## src/rtl/pe_mem_arbiter.sv

```systemverilog
// Two-PE arbiter for one shared memory port: grants one access at a time,
// holds it stable until mem_ready, then pulses done and flips priority.
module pe_mem_arbiter #(
  parameter int ADDR_W = 32,
  parameter int DATA_W = 32
) (
  input  logic              clk,
  input  logic              rst,
  input  logic              req1,
  input  logic              req2,
  input  logic              we1,
  input  logic              we2,
  input  logic [ADDR_W-1:0] addr1,
  input  logic [ADDR_W-1:0] addr2,
  input  logic [DATA_W-1:0] wdata1,
  input  logic [DATA_W-1:0] wdata2,
  output logic              stall1,
  output logic              stall2,
  output logic              done1,
  output logic              done2,
  output logic [DATA_W-1:0] rdata1,
  output logic [DATA_W-1:0] rdata2,
  output logic              mem_req,
  output logic              mem_we,
  output logic [ADDR_W-1:0] mem_addr,
  output logic [DATA_W-1:0] mem_wdata,
  input  logic [DATA_W-1:0] mem_rdata,
  input  logic              mem_ready
);

  typedef enum logic [1:0] {
    IDLE   = 2'd0,
    ACCESS = 2'd1,
    DONE   = 2'd2
  } state_e;

  state_e              state_q, state_d;
  logic                owner_q, owner_d;
  logic                prio_q, prio_d;
  logic                we_q, we_d;
  logic [ADDR_W-1:0]   addr_q, addr_d;
  logic [DATA_W-1:0]   wdata_q, wdata_d;
  logic [DATA_W-1:0]   rdata1_q, rdata1_d;
  logic [DATA_W-1:0]   rdata2_q, rdata2_d;
  logic                grant2;

  always_ff @(posedge clk or negedge rst) begin
    if (!rst) begin
      state_q  <= IDLE;
      owner_q  <= 1'b0;
      prio_q   <= 1'b0;
      we_q     <= 1'b0;
      addr_q   <= '0;
      wdata_q  <= '0;
      rdata1_q <= '0;
      rdata2_q <= '0;
    end else begin
      state_q  <= state_d;
      owner_q  <= owner_d;
      prio_q   <= prio_d;
      we_q     <= we_d;
      addr_q   <= addr_d;
      wdata_q  <= wdata_d;
      rdata1_q <= rdata1_d;
      rdata2_q <= rdata2_d;
    end
  end

  always_comb begin
    state_d  = state_q;
    owner_d  = owner_q;
    prio_d   = prio_q;
    we_d     = we_q;
    addr_d   = addr_q;
    wdata_d  = wdata_q;
    rdata1_d = rdata1_q;
    rdata2_d = rdata2_q;
    grant2   = 1'b0;
    unique case (state_q)
      IDLE: begin
        if (req1 || req2) begin
          // A lone requester wins outright; prio only breaks a tie.
          grant2  = req2 && (!req1 || prio_q);
          owner_d = grant2;
          we_d    = grant2 ? we2    : we1;
          addr_d  = grant2 ? addr2  : addr1;
          wdata_d = grant2 ? wdata2 : wdata1;
          state_d = ACCESS;
        end
      end
      ACCESS: begin
        if (mem_ready) begin
          if (!we_q) begin
            if (owner_q) rdata2_d = mem_rdata;
            else         rdata1_d = mem_rdata;
          end
          prio_d  = ~owner_q;
          state_d = DONE;
        end
      end
      DONE:    state_d = IDLE;
      default: state_d = IDLE;
    endcase
  end

  // Memory outputs decode straight from the state register so an
  // asynchronous reset drops mem_req without waiting for a clock.
  assign mem_req   = (state_q == ACCESS);
  assign mem_we    = mem_req && we_q;
  assign mem_addr  = mem_req ? addr_q  : '0;
  assign mem_wdata = mem_req ? wdata_q : '0;

  assign done1  = (state_q == DONE) && !owner_q;
  assign done2  = (state_q == DONE) &&  owner_q;
  assign stall1 = req1 && !done1;
  assign stall2 = req2 && !done2;
  assign rdata1 = rdata1_q;
  assign rdata2 = rdata2_q;

endmodule

```

## config.mk

```make
export PLATFORM = asap7
export DESIGN_NAME = pe_mem_arbiter
export DESIGN_NICKNAME = d
export VERILOG_FILES = /design/src/rtl/pe_mem_arbiter.sv
export SDC_FILE = /design/constraint.sdc
export NUM_CORES = 1
export LEC_CHECK = 0
export BUFFER_PORTS_ARGS = -buffer_cell BUFx3_ASAP7_75t_R
export CAP_MARGIN = 20
export CORE_ASPECT_RATIO = 0.6
export CORE_MARGIN = 1
export CORE_UTILIZATION = 48
export CORNER = TC
export CTS_BUF_LIST = BUFx8_ASAP7_75t_R
export DETAILED_ROUTE_END_ITERATION = 7
export HOLD_SLACK_MARGIN = 3.0
export PLACE_DENSITY = 0.8
export SYNTH_ARGS = -nofsm -noshare
export SYNTH_HDL_FRONTEND = slang
export SYNTH_SLANG_ARGS = --single-unit
```

## constraint.sdc

```tcl
# times in ps, capacitances in fF
create_clock -name clk -period 240 [get_ports clk]
set_input_delay 24 -clock clk [delete_from_list [all_inputs] [get_ports clk]]
set_output_delay 24 -clock clk [all_outputs]
set_load 1 [all_outputs]
```

==> reports/summary.txt <==
Detailed Route WL: 3830 um
CTS tree: done
Slew HR: 63.6%
P_sw: 1810 uW
max-cap violations: 0
# IOs: 301
final setup fails: 201
die area: 299 um2
area grow syn2layout: 58.0%
Max stage delay on crit path: 66 ps
commonest non-fill, non-tap cell in the layout: BUFx3
largest net degree at the start of global routing: 65
first-pass GRT wire length: 5380 um
Seq/Total Area, Yosys: 45.3%
# nets final: 1591
die width: 21.7 um
DRC violations left: 0
failing checks: negative setup slack
Die Y: 13.8 um
Worst EP arrival: 322 ps
worst min path class: primary input to register
Routed WL per cell: 2.51 um
# rows: 43
total grt overflow: 0
Clock power frac: 11.4%
vias: 11100
post-route setup slack: -41.3 ps
VDD IR max: 13.6 mV
Final period util: 117%
internal power: 3030 uW
Switching Fraction: 37.5%
Syn Inst Count: 760
Worst Path Required: 281 ps
crit-path leading delay family: buffers and inverters
Fmax: 3560 MHz
crit end category: register
1st-iter DRT viols: 266
Final Hold Viols: 0
Gate power share: 58.8%
Power Dens Cells: 27500 mW/mm2
unrepaired setup endpoints after global routing: yes
Tightest Pin Transition: 116 ps
number of global-route vias before repair: 9850
flops & latches, synth: 133
crit path kind: register to register
maximum fanout along the worst path: 8
number of vias per cell: 7.26
WP buf/inv: 4
outcome: finished, violations left
Synth Cell Area: 111 um2
Worst Setup Start Kind: register
# diodes: 0
minimum clock period: 281 ps
count of cell types in the netlist: 21
share of layout cells above drive strength 1: 55.8%
Placer Congestion: 0.591
initial core utilization: 48.9%
yosys warns: 1
setup TNS: -5701 ps
clock skew: 3.63 ps
number of port buffers: 300
Seq pwr share: 29.8%
GRT Overall Usage: 14.2%
cts bufs inserted: 17
clock-pin slew on the worst setup and hold paths: 15 ps
most frequent cells in the layout: 321 x BUFx3, 201 x BUFx2, 133 x DFFASRHQNx1, 133 x TIEHIx1, 129 x OA21x2
worst-skew pair later-pin latency: 62 ps
Slew Viols, Final: 0
DP Wirelength: 2270 um
syn avg cell area: 0.147 um2
clock buffer depth: 2
root buffer cell: BUFx8
number of routed nets with antenna violations: 0
slowest cell on the critical path: DFFASRHQNx1
Power, Total: 4840 uW
Core ar.: 228 um2
DRT Pass-1 Iters: 4
# clock sinks: 133
H-tree level count: 4
worst-path cell chain: BUFx3 > BUFx6f > OA211x2 > BUFx3 > BUFx6f > OA21x2 > AOI22x1
Leak Pwr: 0.144 uW
==> power by group through the flow <==
stage	registers (uW)	clock network, uW	logic, uW
after global routing	1460	576	2940
after floorplan	1390	0	1430
final	1440	551	2840
after CTS	1420	550	2500
after detailed placement	1420	0	2170
after global placement	1410	0	2150
==> per-stage QoR <==
stage	hold slack (ps)	cells	cell area (um2)	utilization [%]	worst slack (ps)
after detailed placement	34.3	1236	144	63.3	6.92
after CTS	3.22	1488	169	74.1	-36.3
after floorplan	2.84	892	117	-	-1.64
after global routing	4.11	1523	176	77.3	-50.6
final	8.15	1523	176	77.3	-41.3
after global placement	34.4	1236	144	63.3	11.1
==> per-layer routing <==
layer  vias up  GRT usage (%)  routed length, um
M1        3865              -                  -
M2        5862           33.1               1260
M3        1120           26.5               1780
M4         204           5.95                622
M5           4           4.44                171
M6           4              0                  0
M7           -              0                  0
==> state kept, by name (all words and copies together) (netlist names) <==
name / cells
wdata_q: 32
prio_q: 1
state_q: 2
rdata1: 32
addr_q: 32
owner_q: 1
we_q: 1
rdata2: 32
==> cells in the mapped netlist <==
library cell	n	area (um2)
DFFASRHQNx1	133	50.4
OA21x2	129	13.2
NAND2x1	69	6.04
INVx1	68	2.97
NOR2x1	67	5.86
OAI21x1	66	7.70
AOI22x1	65	9.48
OR5x1	64	7.46
BUFx2	52	3.79
BUFx3	22	1.92
BUFx6f	5	0.729
BUFx4f	4	0.467
AND3x1	3	0.262
AO21x1	3	0.262
INVx2	3	0.175
AND5x1	2	0.233
AND2x2	1	0.0875
AND3x2	1	0.102
OA211x2	1	0.117
OR4x1	1	0.102
TIEHIx1	1	0.0437
==> cells by family after synthesis <==
kind of cell / Yosys count / synth area share [%]
AOI/OAI and AO/OA: 264 / 27.6
buffers and inverters: 154 / 9.03
other: 1 / 0.0393
and+or+nand+nor: 208 / 18.1
DFF: 133 / 45.3
==> final timing paths <==
kind	depth (start not counted)	to	slack (ps)	startpoint
setup / recovery	7	addr_q[25]	-41	state_q[0]
hold / removal	3	state_q[1]	8	mem_ready
setup reg to reg	7	addr_q[25]	-41	state_q[0]
hold reg to reg	1	addr_q[7]	59	addr_q[7]
max in group asynchronous	4	wdata_q[3]	167	rst
min in group asynchronous	4	wdata_q[16]	19	rst
==> cell type report <==
type                    count  area, um2
clock buffers              20       3.50
clock inverters            12      0.773
fillers                   993       51.6
inverters                  71       3.27
multi-input cells         472       53.4
flip-flops and latches    133       50.4
well taps                  86       2.51
tie cells                 133       5.82
repair buffers            596       56.3
==> worst min-delay path: cells and delay by family <==
kind | cells | cell delay (ps)
buffers and inverters | 2 | 35
AND/OR/NAND/NOR | 1 | 23
==> repair_timing <==
item / in CTS / in global routing
hold buffers: 200 / 1
setup buffers: 13 / 15
pin swaps: 6 / 7
gates resized for setup: 72 / 81
cloned: 7 / 19
hold endpoints to repair: 85 / 2
endpoints found under the setup margin: 70 / 201
No activity file was read; power rests on OpenSTA's default activity.
